File: src/rtl/alu_seq_ctrl.sv
// alu_seq_ctrl - valid/ready command sequencer around a small ALU with a register file and iterative MUL.
// Rev 1.0
`default_nettype none

module alu_seq_ctrl #(
   parameter int WIDTH  = 6,
   parameter int NREG   = 4,
   parameter bit MUL_EN = 1'b1
) (
   input  logic             clk,
   input  logic             rst_n,
   input  logic             cmd_valid,
   output logic             cmd_ready,
   input  logic [3:0]       cmd_op,
   input  logic [1:0]       cmd_rd,
   input  logic [1:0]       cmd_rs1,
   input  logic [1:0]       cmd_rs2,
   input  logic             cmd_imm_sel,
   input  logic [WIDTH-1:0] cmd_imm,
   output logic             res_valid,
   input  logic             res_ready,
   output logic [WIDTH-1:0] res_data,
   output logic             res_carry,
   output logic             res_zero,
   output logic             res_err
);

   typedef enum logic [1:0] {
      S_IDLE = 2'd0,
      S_MUL  = 2'd1,
      S_DONE = 2'd2
   } state_t;

   localparam logic [3:0] OP_AND = 4'b0000;
   localparam logic [3:0] OP_OR  = 4'b0001;
   localparam logic [3:0] OP_ADD = 4'b0010;
   localparam logic [3:0] OP_SLL = 4'b0011;
   localparam logic [3:0] OP_XOR = 4'b0100;
   localparam logic [3:0] OP_SRL = 4'b0101;
   localparam logic [3:0] OP_SUB = 4'b0110;
   localparam logic [3:0] OP_SRA = 4'b0111;
   localparam logic [3:0] OP_SLT = 4'b1000;
   localparam logic [3:0] OP_MUL = 4'b1001;
   localparam int         CNT_W  = $clog2(WIDTH + 1);

   state_t             state_q;
   logic [WIDTH-1:0]   regs_q [NREG];
   logic               cmd_ready_q;
   logic               res_valid_q;
   logic [WIDTH-1:0]   res_data_q;
   logic               res_carry_q;
   logic               res_zero_q;
   logic               res_err_q;
   logic [1:0]         rd_q;
   logic [2*WIDTH-1:0] mul_a_q;
   logic [2*WIDTH-1:0] mul_acc_q;
   logic [WIDTH-1:0]   mul_b_q;
   logic [CNT_W-1:0]   cnt_q;

   logic [WIDTH-1:0]   opa;
   logic [WIDTH-1:0]   opb;
   logic [WIDTH-1:0]   alu_res;
   logic               alu_carry;
   logic               op_undef;
   logic [WIDTH:0]     sum_ext;
   logic [WIDTH:0]     diff_ext;
   logic [2*WIDTH-1:0] mul_acc_d;
   logic               accept;

   assign cmd_ready = cmd_ready_q;
   assign res_valid = res_valid_q;
   assign res_data  = res_data_q;
   assign res_carry = res_carry_q;
   assign res_zero  = res_zero_q;
   assign res_err   = res_err_q;

   // r0 is held at zero in the array itself, so reads need no special case.
   always_comb begin
      opa       = regs_q[cmd_rs1];
      opb       = cmd_imm_sel ? cmd_imm : regs_q[cmd_rs2];
      sum_ext   = {1'b0, opa} + {1'b0, opb};
      diff_ext  = {1'b0, opa} - {1'b0, opb};
      alu_res   = '0;
      alu_carry = 1'b0;
      op_undef  = 1'b0;
      case (cmd_op)
         OP_AND: alu_res = opa & opb;
         OP_OR:  alu_res = opa | opb;
         OP_XOR: alu_res = opa ^ opb;
         OP_ADD: begin
            alu_res   = sum_ext[WIDTH-1:0];
            alu_carry = sum_ext[WIDTH];
         end
         OP_SUB: begin
            alu_res   = diff_ext[WIDTH-1:0];
            alu_carry = diff_ext[WIDTH];
         end
         OP_SLL: alu_res = opa << opb[2:0];
         OP_SRL: alu_res = opa >> opb[2:0];
         OP_SRA: alu_res = $unsigned($signed(opa) >>> opb[2:0]);
         OP_SLT: alu_res = {{(WIDTH-1){1'b0}}, ($signed(opa) < $signed(opb))};
         OP_MUL: op_undef = !MUL_EN;
         default: op_undef = 1'b1;
      endcase
   end

   assign mul_acc_d = mul_acc_q + (mul_b_q[0] ? mul_a_q : '0);
   assign accept    = cmd_valid && cmd_ready_q && (state_q == S_IDLE);

   always_ff @(posedge clk or negedge rst_n) begin
      if (!rst_n) begin
         state_q     <= S_IDLE;
         cmd_ready_q <= 1'b0;
         res_valid_q <= 1'b0;
         res_data_q  <= '0;
         res_carry_q <= 1'b0;
         res_zero_q  <= 1'b0;
         res_err_q   <= 1'b0;
         rd_q        <= '0;
         mul_a_q     <= '0;
         mul_acc_q   <= '0;
         mul_b_q     <= '0;
         cnt_q       <= '0;
         for (int i = 0; i < NREG; i++) regs_q[i] <= '0;
      end else begin
         case (state_q)
            S_IDLE: begin
               if (accept) begin
                  cmd_ready_q <= 1'b0;
                  if (op_undef) begin
                     state_q     <= S_DONE;
                     res_valid_q <= 1'b1;
                     res_data_q  <= '0;
                     res_carry_q <= 1'b0;
                     res_zero_q  <= 1'b1;
                     res_err_q   <= 1'b1;
                  end else if (cmd_op == OP_MUL) begin
                     state_q   <= S_MUL;
                     rd_q      <= cmd_rd;
                     mul_a_q   <= {{WIDTH{1'b0}}, opa};
                     mul_b_q   <= opb;
                     mul_acc_q <= '0;
                     cnt_q     <= '0;
                  end else begin
                     state_q     <= S_DONE;
                     res_valid_q <= 1'b1;
                     res_data_q  <= alu_res;
                     res_carry_q <= alu_carry;
                     res_zero_q  <= (alu_res == '0);
                     res_err_q   <= 1'b0;
                     if (cmd_rd != 2'd0) regs_q[cmd_rd] <= alu_res;
                  end
               end else begin
                  cmd_ready_q <= 1'b1;
               end
            end
            S_MUL: begin
               // Shift-and-add: A moves left, B right, one partial product per cycle.
               mul_acc_q <= mul_acc_d;
               mul_a_q   <= mul_a_q << 1;
               mul_b_q   <= mul_b_q >> 1;
               cnt_q     <= cnt_q + 1'b1;
               if (cnt_q == CNT_W'(WIDTH - 1)) begin
                  state_q     <= S_DONE;
                  res_valid_q <= 1'b1;
                  res_data_q  <= mul_acc_d[WIDTH-1:0];
                  res_carry_q <= |mul_acc_d[2*WIDTH-1:WIDTH];
                  res_zero_q  <= (mul_acc_d[WIDTH-1:0] == '0);
                  res_err_q   <= 1'b0;
                  if (rd_q != 2'd0) regs_q[rd_q] <= mul_acc_d[WIDTH-1:0];
               end
            end
            S_DONE: begin
               if (res_ready) begin
                  state_q     <= S_IDLE;
                  res_valid_q <= 1'b0;
                  cmd_ready_q <= 1'b1;
               end
            end
            default: begin
               state_q     <= S_IDLE;
               res_valid_q <= 1'b0;
               cmd_ready_q <= 1'b0;
            end
         endcase
      end
   end

endmodule

`default_nettype wire

File: config.mk
export PLATFORM = asap7
export DESIGN_NAME = alu_seq_ctrl
export DESIGN_NICKNAME = d
export VERILOG_FILES = /design/src/rtl/alu_seq_ctrl.sv
export SDC_FILE = /design/constraint.sdc
export NUM_CORES = 1
export LEC_CHECK = 0
export BUFFER_PORTS_ARGS = -buffer_cell BUFx2_ASAP7_75t_R
export CAP_MARGIN = 20
export CORE_MARGIN = 1.2
export CORE_UTILIZATION = 55
export CORNER = WC
export CTS_CLUSTER_DIAMETER = 15
export DETAILED_ROUTE_END_ITERATION = 10
export PLACE_DENSITY = 0.75
export SLEW_MARGIN = 30
export SYNTH_ARGS = -nofsm -noshare
export SYNTH_HDL_FRONTEND = slang
export SYNTH_SLANG_ARGS = --single-unit
File: constraint.sdc
# times in ps, capacitances in fF
create_clock -name clk -period 2350 [get_ports clk]
set_input_delay 587.5 -clock clk [delete_from_list [all_inputs] [get_ports clk]]
set_output_delay 587.5 -clock clk [all_outputs]
set_load 10 [all_outputs]
File: asap7_excerpts/config.mk
# From asap7/config.mk (excerpt)
# A value set with ?= is a default, which the design's own settings replace.
export DONT_USE_CELLS          = *x1p*_ASAP7* *xp*_ASAP7*
export DONT_USE_CELLS          += SDF* ICG*
export PLACE_DENSITY ?= 0.60
export MIN_ROUTING_LAYER       ?= M2
export MIN_CLK_ROUTING_LAYER   ?= M4
export MAX_ROUTING_LAYER       ?= M7
File: asap7_excerpts/tech.lef
# From asap7/lef/asap7_tech_1x_201209.lef (excerpt)
LAYER M2
  TYPE ROUTING ;
  DIRECTION HORIZONTAL ;
  WIDTH 0.018 ;
  PITCH 0.045 0.036 ;
END M2
LAYER M3
  TYPE ROUTING ;
  DIRECTION VERTICAL ;
  PITCH 0.036 ;
  WIDTH 0.018 ;
END M3
LAYER M4
  TYPE ROUTING ;
  DIRECTION HORIZONTAL ;
  PITCH 0.048 ;
  WIDTH 0.024 ;
END M4
LAYER M5
  TYPE ROUTING ;
  DIRECTION VERTICAL ;
  PITCH 0.048 ;
  WIDTH 0.024 ;
END M5
LAYER M6
  TYPE ROUTING ;
  DIRECTION HORIZONTAL ;
  PITCH 0.064 ;
  WIDTH 0.032 ;
END M6
LAYER M7
  TYPE ROUTING ;
  DIRECTION VERTICAL ;
  PITCH 0.064 ;
  WIDTH 0.032 ;
  TYPE ROUTING ;
  DIRECTION VERTICAL ;
END M7
# From asap7/lef/asap7sc7p5t_28_R_1x_220121a.lef (excerpt)
SITE asap7sc7p5t
  CLASS CORE ;
  SIZE 0.054 BY 0.270 ;
END asap7sc7p5t
File: asap7_excerpts/setRC.tcl
# From asap7/setRC.tcl (excerpt)
# Resistance in kohm and capacitance in fF, per um of wire. Final timing uses extracted values instead.
set_layer_rc -layer M2 -resistance 4.62311E-02 -capacitance 1.84542E-01
set_layer_rc -layer M3 -resistance 3.63251E-02 -capacitance 1.53955E-01
set_layer_rc -layer M4 -resistance 2.03083E-02 -capacitance 1.89434E-01
set_layer_rc -layer M5 -resistance 1.93005E-02 -capacitance 1.71593E-01
set_layer_rc -layer M6 -resistance 1.18619E-02 -capacitance 1.76146E-01
set_layer_rc -layer M7 -resistance 1.25311E-02 -capacitance 1.47030E-01
set_wire_rc -signal -resistance 3.23151E-02 -capacitance 1.73323E-01
set_wire_rc -clock -resistance 5.13971E-02 -capacitance 1.44549E-01
File: asap7_excerpts/cells.lib
/* Excerpt of the cell library that the flow read, with its values unchanged. Cells: for some kinds
   of gate, the type with the most total area after synthesis of the first run. Some cells of the
   worst setup path after layout of the first run are included. Delay tables are given for some arcs
   of that path, cut to the rows and columns near its slews and loads. Of an arc's conditions, only
   those that set its delay on the path are kept. Units and nominal conditions, the same in each
   file, are given once. Everything else is left out. */
/* asap7/lib/NLDM/asap7sc7p5t_AO_RVT_SS_nldm_211120.lib.gz */
library (asap7sc7p5t_AO_RVT_SS_nldm_211120) {
  delay_model : table_lookup;
  capacitive_load_unit (1,ff);
  leakage_power_unit : "1pW";
  time_unit : "1ps";
  voltage_unit : "1V";
  nom_temperature : 100;
  nom_voltage : 0.63;
  operating_conditions (PVT_0P63V_100C) {
    process : 1;
    temperature : 100;
    voltage : 0.63;
  }
  lu_table_template (delay_template_7x7_x1) {
    variable_1 : input_net_transition;
    variable_2 : total_output_net_capacitance;
  }
  cell (AO21x1_ASAP7_75t_R) {
    area : 0.08748;
    leakage_power () {
      value : 1595.57;
    }
    pin (Y) {
      direction : output;
      function : "(A1 * A2) + (B)";
    }
    pin (A1) {
      direction : input;
      capacitance : 0.514506;
      rise_capacitance : 0.514506;
      fall_capacitance : 0.50706;
    }
    pin (A2) {
      direction : input;
      capacitance : 0.528252;
      rise_capacitance : 0.528014;
      fall_capacitance : 0.528252;
    }
    pin (B) {
      direction : input;
      capacitance : 0.529141;
      rise_capacitance : 0.525341;
      fall_capacitance : 0.529141;
    }
  }
  cell (AO221x1_ASAP7_75t_R) {
    area : 0.1458;
    pin (Y) {
      direction : output;
      function : "(A1 * A2) + (B1 * B2) + (C)";
      timing () {
        related_pin : "B1";
        timing_sense : positive_unate;
        timing_type : combinational;
        when : "(A1 * !A2 * B2 * !C)";
        cell_fall (delay_template_7x7_x1) {
          index_1 ("5, 10, 20");
          index_2 ("1.44, 2.88, 5.76");
          values ( \
            "46.9065, 55.9303, 71.4213", \
            "47.9806, 56.9991, 72.4971", \
            "50.2475, 59.2692, 74.7692" \
          );
        }
      }
    }
    pin (A1) {
      direction : input;
      capacitance : 0.437155;
      rise_capacitance : 0.434319;
      fall_capacitance : 0.437155;
    }
    pin (A2) {
      direction : input;
      capacitance : 0.404668;
      rise_capacitance : 0.403759;
      fall_capacitance : 0.404668;
    }
    pin (B1) {
      direction : input;
      capacitance : 0.483656;
      rise_capacitance : 0.483545;
      fall_capacitance : 0.483656;
    }
    pin (B2) {
      direction : input;
      capacitance : 0.451061;
      rise_capacitance : 0.451061;
      fall_capacitance : 0.44697;
    }
    pin (C) {
      direction : input;
      capacitance : 0.447895;
      rise_capacitance : 0.443705;
      fall_capacitance : 0.447895;
    }
  }
}
/* asap7/lib/NLDM/asap7sc7p5t_INVBUF_RVT_SS_nldm_220122.lib.gz */
library (asap7sc7p5t_INVBUF_RVT_SS_nldm_211120) {
  lu_table_template (delay_template_7x7_x1) {
    variable_1 : input_net_transition;
    variable_2 : total_output_net_capacitance;
  }
  cell (BUFx2_ASAP7_75t_R) {
    area : 0.0729;
    pin (Y) {
      direction : output;
      function : "A";
      timing () {
        related_pin : "A";
        timing_sense : positive_unate;
        timing_type : combinational;
        cell_rise (delay_template_7x7_x1) {
          index_1 ("5, 10");
          index_2 ("11.52, 23.04");
          values ( \
            "58.0474, 95.0163", \
            "59.9505, 96.839" \
          );
        }
      }
    }
    pin (A) {
      direction : input;
      capacitance : 0.5065;
      rise_capacitance : 0.5065;
      fall_capacitance : 0.506375;
    }
  }
  cell (INVx1_ASAP7_75t_R) {
    area : 0.04374;
    pin (Y) {
      direction : output;
      function : "!A";
      timing () {
        related_pin : "A";
        timing_sense : negative_unate;
        timing_type : combinational;
        cell_rise (delay_template_7x7_x1) {
          index_1 ("40, 80, 160");
          index_2 ("1.44, 2.88");
          values ( \
            "26.8262, 36.9058", \
            "36.0015, 49.924", \
            "47.861, 67.3146" \
          );
        }
      }
    }
    pin (A) {
      direction : input;
      capacitance : 0.578766;
      rise_capacitance : 0.578766;
      fall_capacitance : 0.578112;
    }
  }
}
/* asap7/lib/NLDM/asap7sc7p5t_SEQ_RVT_SS_nldm_220123.lib */
library (asap7sc7p5t_SEQ_RVT_SS_nldm_220123) {
  cell (DFFASRHQNx1_ASAP7_75t_R) {
    area : 0.37908;
    leakage_power () {
      value : 4004.39;
    }
    pin (QN) {
      direction : output;
      function : "IQN";
    }
    pin (CLK) {
      direction : input;
      capacitance : 0.433982;
      rise_capacitance : 0.433982;
      fall_capacitance : 0.433396;
    }
    pin (D) {
      direction : input;
      capacitance : 0.527811;
      rise_capacitance : 0.527811;
      fall_capacitance : 0.521693;
    }
    pin (RESETN) {
      direction : input;
      capacitance : 0.704025;
      rise_capacitance : 0.704025;
      fall_capacitance : 0.701066;
    }
    pin (SETN) {
      direction : input;
      capacitance : 1.02641;
      rise_capacitance : 1.02641;
      fall_capacitance : 1.0259;
    }
    ff (IQN,IQNN) {
      clear : "!SETN";
      clocked_on : "CLK";
      next_state : "!D";
      preset : "!RESETN";
    }
  }
}
/* asap7/lib/NLDM/asap7sc7p5t_SIMPLE_RVT_SS_nldm_211120.lib.gz */
library (asap7sc7p5t_SIMPLE_RVT_SS_nldm_211120) {
  lu_table_template (delay_template_7x7_x1) {
    variable_1 : input_net_transition;
    variable_2 : total_output_net_capacitance;
  }
  cell (FAx1_ASAP7_75t_R) {
    area : 0.20412;
    pin (CON) {
      direction : output;
      function : "(!A * !B) + (!A * !CI) + (!B * !CI)";
      timing () {
        related_pin : "A";
        timing_sense : negative_unate;
        timing_type : combinational;
        when : "(B * !CI)";
        cell_rise (delay_template_7x7_x1) {
          index_1 ("80, 160");
          index_2 ("1.44, 2.88");
          values ( \
            "58.2134, 76.9803", \
            "72.0903, 94.8729" \
          );
        }
      }
    }
    pin (SN) {
      direction : output;
      function : "(A * B * !CI) + (A * !B * CI) + (!A * B * CI) + (!A * !B * !CI)";
    }
    pin (A) {
      direction : input;
      capacitance : 1.68142;
      rise_capacitance : 1.68142;
      fall_capacitance : 1.67812;
    }
    pin (B) {
      direction : input;
      capacitance : 1.83977;
      rise_capacitance : 1.83875;
      fall_capacitance : 1.83977;
    }
    pin (CI) {
      direction : input;
      capacitance : 1.3961;
      rise_capacitance : 1.3915;
      fall_capacitance : 1.3961;
    }
  }
  cell (NAND2x1_ASAP7_75t_R) {
    area : 0.08748;
    leakage_power () {
      value : 1019.9;
    }
    pin (Y) {
      direction : output;
      function : "(!A) + (!B)";
    }
    pin (A) {
      direction : input;
      capacitance : 0.924899;
      rise_capacitance : 0.924899;
      fall_capacitance : 0.89242;
    }
    pin (B) {
      direction : input;
      capacitance : 0.924444;
      rise_capacitance : 0.924352;
      fall_capacitance : 0.924444;
    }
  }
}
-- Use of the excerpt's cells after synthesis of the first run
- instances and area (cell type ; count ; area of all instances (um^2)):
    DFFASRHQNx1 ; 66 ; 25.019
    AO21x1 ; 75 ; 6.561
    NAND2x1 ; 54 ; 4.724
    INVx1 ; 69 ; 3.018
    BUFx2 ; 31 ; 2.260
    FAx1 ; 7 ; 1.429
    AO221x1 ; 9 ; 1.312
    types not in the excerpt (41) ; 359 ; 40.911
    total ; 670 ; 85.235

-- Worst setup path after layout of the first run, arc by arc
With extracted wires. A load is pins plus wire; the timer also models wire resistance, so a delay can differ from the table's value at that load.
- path type: input-to-reg
- input arrival: 587.5 ps
- arcs (cell type ; arc ; transitions ; wire delay to the input (ps) ; slew at the input (ps) ; output load (fF) ; cell delay (ps) ; arrival at the output (ps)):
    BUFx2 ; A to Y ; rise to rise ; 0.0 ; 0.1 ; 13.34 ; 61.4 ; 648.9
    NOR2x1 ; B to Y ; rise to fall ; 1.0 ; 104.7 ; 0.65 ; 30.3 ; 680.2
    AO21x1 ; B to Y ; fall to fall ; 0.0 ; 29.6 ; 0.53 ; 35.9 ; 716.1
    AO221x1 ; B1 to Y ; fall to fall ; 0.0 ; 15.1 ; 3.29 ; 60.2 ; 776.3
    NAND2x2 ; B to Y ; fall to rise ; 0.4 ; 45.6 ; 10.80 ; 57.2 ; 834.0
    INVx1 ; A to Y ; rise to fall ; 1.1 ; 90.8 ; 10.91 ; 89.7 ; 924.9
    FAx1 ; A to CON ; fall to rise ; 1.5 ; 127.0 ; 1.46 ; 66.7 ; 993.0
    MAJx2 ; A to Y ; rise to rise ; 0.1 ; 90.3 ; 0.61 ; 52.1 ; 1045.2
    MAJx2 ; A to Y ; rise to rise ; 0.0 ; 19.7 ; 1.76 ; 37.6 ; 1082.8
    FAx1 ; A to CON ; rise to fall ; 0.1 ; 24.4 ; 0.68 ; 26.2 ; 1109.1
    INVx1 ; A to Y ; fall to rise ; 0.0 ; 41.1 ; 1.58 ; 28.0 ; 1137.1
    FAx1 ; CI to SN ; rise to fall ; 0.1 ; 33.3 ; 0.67 ; 62.3 ; 1199.6
    AO33x2 ; A2 to Y ; fall to fall ; 0.1 ; 46.0 ; 0.92 ; 68.4 ; 1268.0
    AO222x2 ; A2 to Y ; fall to fall ; 0.1 ; 22.3 ; 0.71 ; 66.7 ; 1334.8
    AO21x1 ; B to Y ; fall to fall ; 0.1 ; 21.1 ; 1.81 ; 41.8 ; 1376.6
    AOI211x1 ; B to Y ; fall to rise ; 0.1 ; 27.1 ; 0.54 ; 22.4 ; 1399.1
    AND5x1 ; A to Y ; rise to rise ; 0.0 ; 36.2 ; 0.82 ; 59.5 ; 1458.6
    OA22x2 ; B1 to Y ; rise to rise ; 0.1 ; 26.4 ; 0.56 ; 34.3 ; 1493.0
- data arrival time: 1493.0 ps
- required time: 2412.8 ps
- slack: 919.8 ps

==> flow_metrics.tcl, run 1 <==
set metrics [dict create \
    maxCapViolCount 0 \
    ys_warn_count 1 \
    cts_buffers 9 \
    gr-usage-all-layers_pct 10.5 \
    overflow 0 \
    initial_core_util_pct 56.7 \
    crit_buf_inv 3 \
    worstReg2RegEnd "res_zero" \
    wl_per_cell_um 2.29 \
    status "finished clean" \
    cts_max_level 3 \
    nets 775 \
    cts_max_path_buffers 2 \
    synthDistinctLibCells 48 \
    drtAntennaViolNets 0 \
    syn_to_final_growth_pct 8.59 \
    reg2reg_slack_ps 1373 \
    hp-start "mul_b_q[2]" \
    hold_path_class "reg2reg" \
    ff_latch_area_um2 25.0 \
    yosysSeqAreaShare_pct 29.4 \
    cp_cell_sequence "BUFx2 > NOR2x1 > AO21x1 > AO221x1 > NAND2x2 > INVx1 > FAx1 > MAJx2 > MAJx2 > FAx1 > INVx1 > FAx1 > AO33x2 > AO222x2 > AO21x1 > AOI211x1 > AND5x1 > OA22x2" \
    grt_setup_unrepaired "false" \
    grt_max_degree 35 \
    dieArea_um2 220 \
    hold_buffers 0 \
    portBuffers 31 \
    cpMostUsedCell "FAx1" \
    wl_m4_um 223 \
    cpMaxStageDelayCell "INVx1" \
    multi_input_area_um2 53.4 \
    critPathLaunchType "input pin" \
    viasPerCell 8.14 \
    wl_m2_um 704 \
    leakagePower_nw 907 \
    r2r_start "regs_q[1]" \
    grt_first_pass_wirelength_um 3070 \
    vdd_drop_max_v 0.000541 \
    place.gp.congestion 0.579 \
    clock-sinks 66 \
    drc 0 \
    finalSetupTns_ps 0 \
    route.m3.wl_um 958 \
    worstSetupPathType "in2reg" \
    final_util_pct 61.6 \
    fp-row-count 45 \
    netlist_instances 670 \
    first_global_vias 6072 \
    async_reset_ff_share_pct 100 \
    wirelength_um 1920 \
    period_needed_ps 1430 \
    arrival_ps 1493 \
    die_y_um 14.8 \
    period_share_pct 60.9 \
    hold_depth 1 \
    die_w_um 14.8 \
    post-cts-setup-buffers 0 \
    worstPathMaxFanout 17 \
    synth_area_um2 85.2 \
    fin_total_pwr_mw 0.197 \
    clock-root-buffer "BUFx4" \
    r2r_cells 17 \
    drt_first_iter_violations 202 \
    max_stage_delay_ps 90 \
    antenna_cells 0 \
    dpl.hpwl_um 1440 \
    vias 6853 \
    cts_tree "done" \
    first_pass_iters 4 \
    slew_violations 0 \
    clock_latency_ps 93 \
    setup_violations 0 \
    timing.fmax_mhz 699 \
    clk_pin_slew_ps 31 \
    avgSynthCellArea_um2 0.127 \
    core_um2 150 \
    holdPathEnd "mul_b_q[2]" \
    critPathRequiredTime_ps 2413 \
    skew_ps 7.16 \
    ys_ff_latch 66 \
    hold_viol 0 \
    tightest_slew_ps 205 \
    power_density_nw_per_um2 2130 \
    whs_ps 83.7 \
    ios 32 \
    relSlewSlack_pct 36.1 \
    drive_gt1_share_pct 30.6 \
    synth_ff_type "DFFASRHQNx1" \
    n_fill_cell 819 \
    end_kind "flop" \
    cts-resized-gates 0 \
    crit_family "compound AO/OA/AOI/OAI gates" \
]
synth_stat cells (all sizes together) (23+ instances only):
library cell	count	share of area [%]
AND2	34	3.7
INV	74	3.9
NAND2	55	5.7
BUF	41	4.1
OA211	28	3.8
OR2	23	2.4
DFFASRHQN	66	29
OA21	30	3.6
AND3	26	2.7
AO21	75	7.7
OR3	32	3.3
cell families after synthesis:
family | count (synthesis) | synth area share [%]
flops | 66 | 29.4
xor+xnor | 22 | 4.14
buf+inv | 115 | 7.99
fa+ha+maj | 17 | 3.22
other cells | 1 | 0.0513
compound gates | 237 | 32.5
simple gates | 212 | 22.7
power breakdown:
part / leakage (nW) / internal [mW] / switching [mW]
Sequential: 157 / 0.0439 / 0.0161
Clock: 28.5 / 0.00905 / 0.00978
Combinational: 722 / 0.0558 / 0.0614
Total: 907 / 0.109 / 0.0873
flip-flops by register name, indices dropped and copies added, names as in the netlist:
| signal | cells |
|---|---|
| rd_q | 2 |
| mul_b_q | 6 |
| state_q | 2 |
| res_data | 6 |
| mul_acc_q | 12 |
| res_err | 1 |
| res_carry | 1 |
| regs_q | 18 |
| mul_a_q | 12 |
| cmd_ready | 1 |
| res_zero | 1 |
| cnt_q | 3 |
| res_valid | 1 |
routing by layer:
metal | up-vias | share of wire, % | global-route usage (%)
M1 | 2470 | - | -
M6 | 0 | 0 | 0
M2 | 3801 | 37 | 25.7
M7 | - | 0 | 0
M3 | 535 | 50 | 21.0
M5 | 0 | 1.9 | 2.18
M4 | 47 | 12 | 1.97
through the flow:
step                setup slack (ps)  std cells  area, µm²
global placement                 861        819       89.8
floorplan                        988        735       88.1
global route                     902        842       92.6
finish                           920        842       92.6
detailed placement               835        822       90.3
CTS                              930        838       92.0
worst max-delay path by stage:
stage,start,to,slack (ps),depth (start not counted)
3_5_place_dp,cmd_rs2[1],res_zero,835,18
4_1_cts,cmd_rs2[1],res_zero,930,18
5_1_grt,cmd_rs2[1],res_zero,902,18
3_3_place_gp,cmd_rs2[1],res_zero,861,18
2_1_floorplan,cmd_rs2[1],res_zero,988,19
6_report,cmd_rs2[1],res_zero,920,18
final cells by class:
| class | count | area share (%) |
|---|---|---|
| Multi-Input combinational cell | 488 | 57.7 |
| Clock inverter | 3 | 0.284 |
| Tap cell | 90 | 2.84 |
| Sequential cell | 66 | 27.0 |
| Timing Repair Buffer | 42 | 3.89 |
| Inverter | 74 | 3.62 |
| Tie cell | 66 | 3.12 |
| Clock buffer | 13 | 1.56 |
cell usage in the layout, fill, tap and decap left out, types with 28 or more instances in the layout:
| cell type | netlist | final |
|---|---|---|
| AO21x1 | 75 | 75 |
| INVx1 | 69 | 69 |
| DFFASRHQNx1 | 66 | 66 |
| TIEHIx1 | 1 | 66 |
| NAND2x1 | 54 | 54 |
| BUFx2 | 31 | 35 |
| OR3x1 | 32 | 32 |
| AND2x2 | 32 | 32 |
| OA21x2 | 30 | 30 |
| OA211x2 | 28 | 28 |
worst register-to-register path, stage by stage (launching register included):
cell,delay [ps]
DFFASRHQNx1,104
INVx1,32
AO21x1,31
AO221x1,56
NAND2x2,48
INVx1,99
FAx1,63
MAJx2,55
MAJx2,44
FAx1,34
INVx1,29
FAx1,63
AO33x2,68
AO222x2,67
AO21x1,42
AOI211x1,23
AND5x1,60
OA22x2,34
No activity file was read; power rests on OpenSTA's default activity.
==> run 2: changes to the inputs <==
PLACE_DENSITY = 0.78   (was 0.75)
clock period = 1210 ps   (was 2350 ps; I/O delays follow)
==> flow_metrics.tcl, run 2 (same netlist as run 1, synthesis figures left out) <==
set metrics [dict create \
    cts_max_level 3 \
    tightest_slew_ps 200 \
    finalWorstSetupSlack_ps 183 \
    worstPathMaxFanout 13 \
    clk_pin_slew_ps 32 \
    critPathLaunchType "input pin" \
    cts_tree "done" \
    critPathRequiredTime_ps 1270 \
    core_um2 150 \
    dpl.hpwl_um 1450 \
    post-cts-setup-buffers 0 \
    drt_first_iter_violations 230 \
    drtAntennaViolNets 0 \
    final_common_cell "AO21x1" \
    timing.fmax_mhz 973 \
    vias 6807 \
    cts_buffers 9 \
    period_share_pct 84.9 \
    clock-sinks 66 \
    setup_violations 0 \
    relSlewSlack_pct 37.5 \
    first_global_vias 6028 \
    final_cell_mix "AO21x1, INVx1, DFFASRHQNx1, TIEHIx1, NAND2x1" \
    wl_m2_um 687 \
    grt_setup_unrepaired "false" \
    largest_register_ffs 18 \
    grt_max_degree 39 \
    wl_per_cell_um 2.27 \
    overflow 0 \
    route.m3.wl_um 963 \
    drc 0 \
    wirelength_um 1920 \
    drive_gt1_share_pct 30.8 \
    die_y_um 14.8 \
    clock-root-buffer "BUFx4" \
    place.gp.congestion 0.597 \
    power_density_nw_per_um2 4120 \
    top_layer "M5" \
    placed_cell_area_um2 90.0 \
    leakagePower_nw 896 \
    antenna_cells 0 \
    end_kind "flop" \
    hold_path_class "reg2reg" \
    final_cell_area_um2 92.4 \
    status "finished clean" \
    period_needed_ps 1027 \
    pre_cts_ws_ps 100 \
    reg2reg_slack_ps 344 \
    worstReg2RegEnd "res_zero" \
    cp-startpoint "cmd_rs1[1]" \
    skew_ps 6.58 \
    r2r_cells 17 \
    slew_violations 0 \
    portBuffers 31 \
    hold_buffers 0 \
    viasPerCell 8.07 \
    finalSetupTns_ps 0 \
    worstSetupPathType "in2reg" \
    n_fill_cell 813 \
    fp-row-count 45 \
    ios 32 \
    wl_m4_um 242 \
    worstSetupEndpoint "res_zero" \
    maxCapViolCount 0 \
    cts_max_path_buffers 2 \
    reg.largest.list "regs_q (18), mul_a_q (12), mul_acc_q (12)" \
    arrival_ps 1087 \
    cts-resized-gates 0 \
    first_pass_iters 4 \
    grt_first_pass_wirelength_um 3040 \
    syn_to_final_growth_pct 8.42 \
    initial_core_util_pct 56.7 \
    die_w_um 14.8 \
    vdd_drop_max_v 0.00113 \
    nets 777 \
    gr-usage-all-layers_pct 10.4 \
    largest_register "regs_q" \
    hold_viol 0 \
    r2r_start "regs_q[0]" \
    clock_latency_ps 92 \
    dieArea_um2 220 \
]
-- run 2: cell count changes in the layout (fill, tap and decap cells not counted), sizes merged --
cell | before | now
BUF | 55 | 59
INV | 77 | 75
-- run 2: report_power, final --
part	internal (mW)	switching, mW	total [mW]
Clock	0.0181	0.0174	0.0355
Sequential	0.0854	0.0310	0.117
Combinational	0.108	0.120	0.229
Total	0.212	0.168	0.381
-- run 2: area by class of cell --
| class | count | area (µm²) | area share [%] |
|---|---|---|---|
| Sequential cell | 66 | 25.0 | 27.1 |
| Inverter | 74 | 3.35 | 3.63 |
| Tie cell | 66 | 2.89 | 3.12 |
| Clock buffer | 15 | 1.59 | 1.72 |
| Tap cell | 90 | 2.62 | 2.84 |
| Timing Repair Buffer | 44 | 3.48 | 3.77 |
| Clock inverter | 1 | 0.0875 | 0.0947 |
| Multi-Input combinational cell | 488 | 53.4 | 57.7 |
-- run 2: how the worst min path moves through the flow --
stage,end,startpoint,cells past startpoint
5_1_grt,mul_b_q[3],mul_b_q[3],1
6_report,mul_b_q[5],mul_b_q[5],1
4_1_cts,mul_b_q[5],mul_b_q[5],1
2_1_floorplan,mul_b_q[5],mul_b_q[5],1
3_3_place_gp,mul_b_q[5],mul_b_q[5],1
3_5_place_dp,mul_b_q[5],mul_b_q[5],1
-- run 2: worst max-delay path: stages --
cell and delay [ps]:
BUFx2 53, NAND2x1 21, OA211x2 58, AOI21x1 65, INVx5 36, FAx1 52, MAJx2 49, MAJx2 38
FAx1 27, INVx1 28, FAx1 63, AO33x2 68, AO222x2 67, AO21x1 41, AOI211x1 23, AND5x1 58
OA22x2 34
-- run 2: stage by stage --
stage | power (mW) | util [%] | hold slack, ps | std cells
2_1_floorplan | 0.316 | - | 77.6 | 735
3_3_place_gp | 0.339 | 59.9 | 79.7 | 822
3_5_place_dp | 0.342 | 59.9 | 81.1 | 822
4_1_cts | 0.378 | 61.0 | 80.9 | 838
5_1_grt | 0.393 | 61.5 | 83.3 | 844
6_report | 0.381 | 61.5 | 80.7 | 844
-- run 2: layer usage --
| layer | track usage [%] | vias up |
|---|---|---|
| M1 | - | 2473 |
| M4 | 2.60 | 32 |
| M2 | 25.2 | 3775 |
| M7 | 0 | - |
| M3 | 20.7 | 527 |
| M6 | 0 | 0 |
| M5 | 1.90 | 0 |
==> run 3: changes to the inputs <==
clock period = 880 ps   (was 1210 ps; I/O delays follow)
==> flow_metrics.tcl, run 3 (same netlist as run 1, synthesis figures left out) <==
set metrics [dict create \
    clock_latency_ps 94 \
    nets 825 \
    vdd_drop_max_v 0.00154 \
    intPower_mw 0.300 \
    setup_violations 0 \
    drive_gt1_share_pct 35.8 \
    drc 0 \
    portBuffers 31 \
    fp-row-count 45 \
    cts_max_level 3 \
    post-place-cells 865 \
    syn_to_final_growth_pct 13.5 \
    viasPerCell 7.92 \
    clock-root-buffer "BUFx4" \
    final_common_cell "BUFx2" \
    swShare_pct 44.2 \
    worstPathMaxFanout 6 \
    grt_first_pass_wirelength_um 3170 \
    drtAntennaViolNets 0 \
    finalNonFillerCells 892 \
    hold_viol 0 \
    p_comb_share_pct 60.9 \
    grt_max_degree 40 \
    status "finished clean" \
    overflow 0 \
    largest_register "regs_q" \
    final_cell_area_um2 96.8 \
    pwr-share-seq_pct 29.7 \
    placed_cell_area_um2 93.4 \
    drt_first_iter_violations 236 \
    clkPwrFrac_pct 9.4 \
    grt_setup_unrepaired "true" \
    period_share_pct 98.7 \
    timing.fmax_mhz 1150 \
    final_cell_mix "BUFx2, AO21x1, INVx1, DFFASRHQNx1, TIEHIx1" \
    worstSetupPathType "in2reg" \
    cts_tree "done" \
    gr-usage-all-layers_pct 10.9 \
    die_w_um 14.8 \
    dpl.hpwl_um 1510 \
    tightest_slew_ps 193 \
    cts_buffers 9 \
    skew_ps 7.50 \
    cts_max_path_buffers 2 \
    place.gp.congestion 0.606 \
    arrival_ps 933 \
    power_density_nw_per_um2 5570 \
    period_needed_ps 868 \
    dieArea_um2 220 \
    relSlewSlack_pct 39.7 \
    clk_pin_slew_ps 36 \
    largest_register_ffs 18 \
    reg.largest.list "regs_q (18), mul_a_q (12), mul_acc_q (12)" \
    switchingPower_mw 0.238 \
    first_global_vias 6356 \
    critPathLaunchType "input pin" \
    die_y_um 14.8 \
    end_kind "flop" \
    slew_violations 0 \
    wl_per_cell_um 2.24 \
    first_pass_iters 4 \
    critPathRequiredTime_ps 944 \
    initial_core_util_pct 56.7 \
    core_um2 150 \
    maxCapViolCount 0 \
    hold_path_class "reg2reg" \
    clock-sinks 66 \
    wirelength_um 2000 \
    antenna_cells 0 \
    leakagePower_nw 970 \
    ios 32 \
    vias 7069 \
]
-- run 3: changes by cell type in the layout (fill, tap and decap cells not counted), sizes merged --
cell,before,now
INV,75,79
BUF,59,103
-- run 3: final timing paths --
kind,from,endpoint,slack [ps],cells past startpoint
max in group asynchronous,rst_n,res_carry,538,2
worst max register to register,regs_q[0],res_zero,26,17
min in group asynchronous,rst_n,regs_q[12],149,1
worst max-delay path,cmd_rs1[1],res_zero,12,18
worst min register to register,mul_b_q[5],mul_b_q[5],81,1
worst min-delay path,mul_b_q[5],mul_b_q[5],81,1
-- run 3: metal layers --
layer  routed length [µm]  track usage [%]  vias up
M7                      0                0        -
M6                      0                0        0
M5                     50             2.56        0
M4                    248             2.19       51
M3                   1010             21.8      599
M2                    686             26.0     3850
M1                      -                -     2569
-- run 3: stage by stage --
step	setup TNS [ps]	hold slack (ps)	power (mW)	setup WS [ps]	util (%)
after detailed placement	-1201	80.8	0.482	-101	62.2
after floorplan	-417	77.6	0.435	-88.8	-
final	0	80.5	0.539	11.6	64.4
after global placement	-828	80.6	0.477	-75.8	62.2
after CTS	0	80.7	0.533	0.504	63.5
after global routing	-1.85	83.7	0.557	-1.85	64.4
-- run 3: timing repair --
item / 4_1_cts / 5_1_grt
pin swaps: 4 / 15
resized for setup: 4 / 9
endpoints found under the setup margin: 1 / 5
hold buffers: 0 / 0
setup buffers: 3 / 2
-- run 3: power by group through the flow --
stage	clock network [mW]	logic, mW	registers [mW]
4_1_cts	0.0509	0.323	0.159
6_report	0.0507	0.328	0.160
5_1_grt	0.0534	0.341	0.163
2_1_floorplan	0	0.288	0.147
3_5_place_dp	0	0.321	0.161
3_3_place_gp	0	0.317	0.160
-- run 3: worst max-delay path: stages --
cell and delay [ps]:
BUFx12f 19, NAND2x1 10, OA211x2 60, AO21x2 48
NAND2x2 23, INVx2 15, FAx1 37, MAJx2 48
MAJx2 38, FAx1 24, INVx1 25, FAx1 69
AO33x2 73, AO222x2 66, AO21x1 43, AOI211x1 23
AND5x1 58, OA22x2 33
-- run 3: area by class of cell --
type / count / area (µm²)
repair buffers: 92 / 7.46
fillers: 828 / 53.5
multi-input cells: 488 / 53.6
clock buffers: 11 / 1.30
tie cells: 66 / 2.89
inverters: 74 / 3.43
well taps: 90 / 2.62
clock inverters: 5 / 0.437
flip-flops and latches: 66 / 25.0
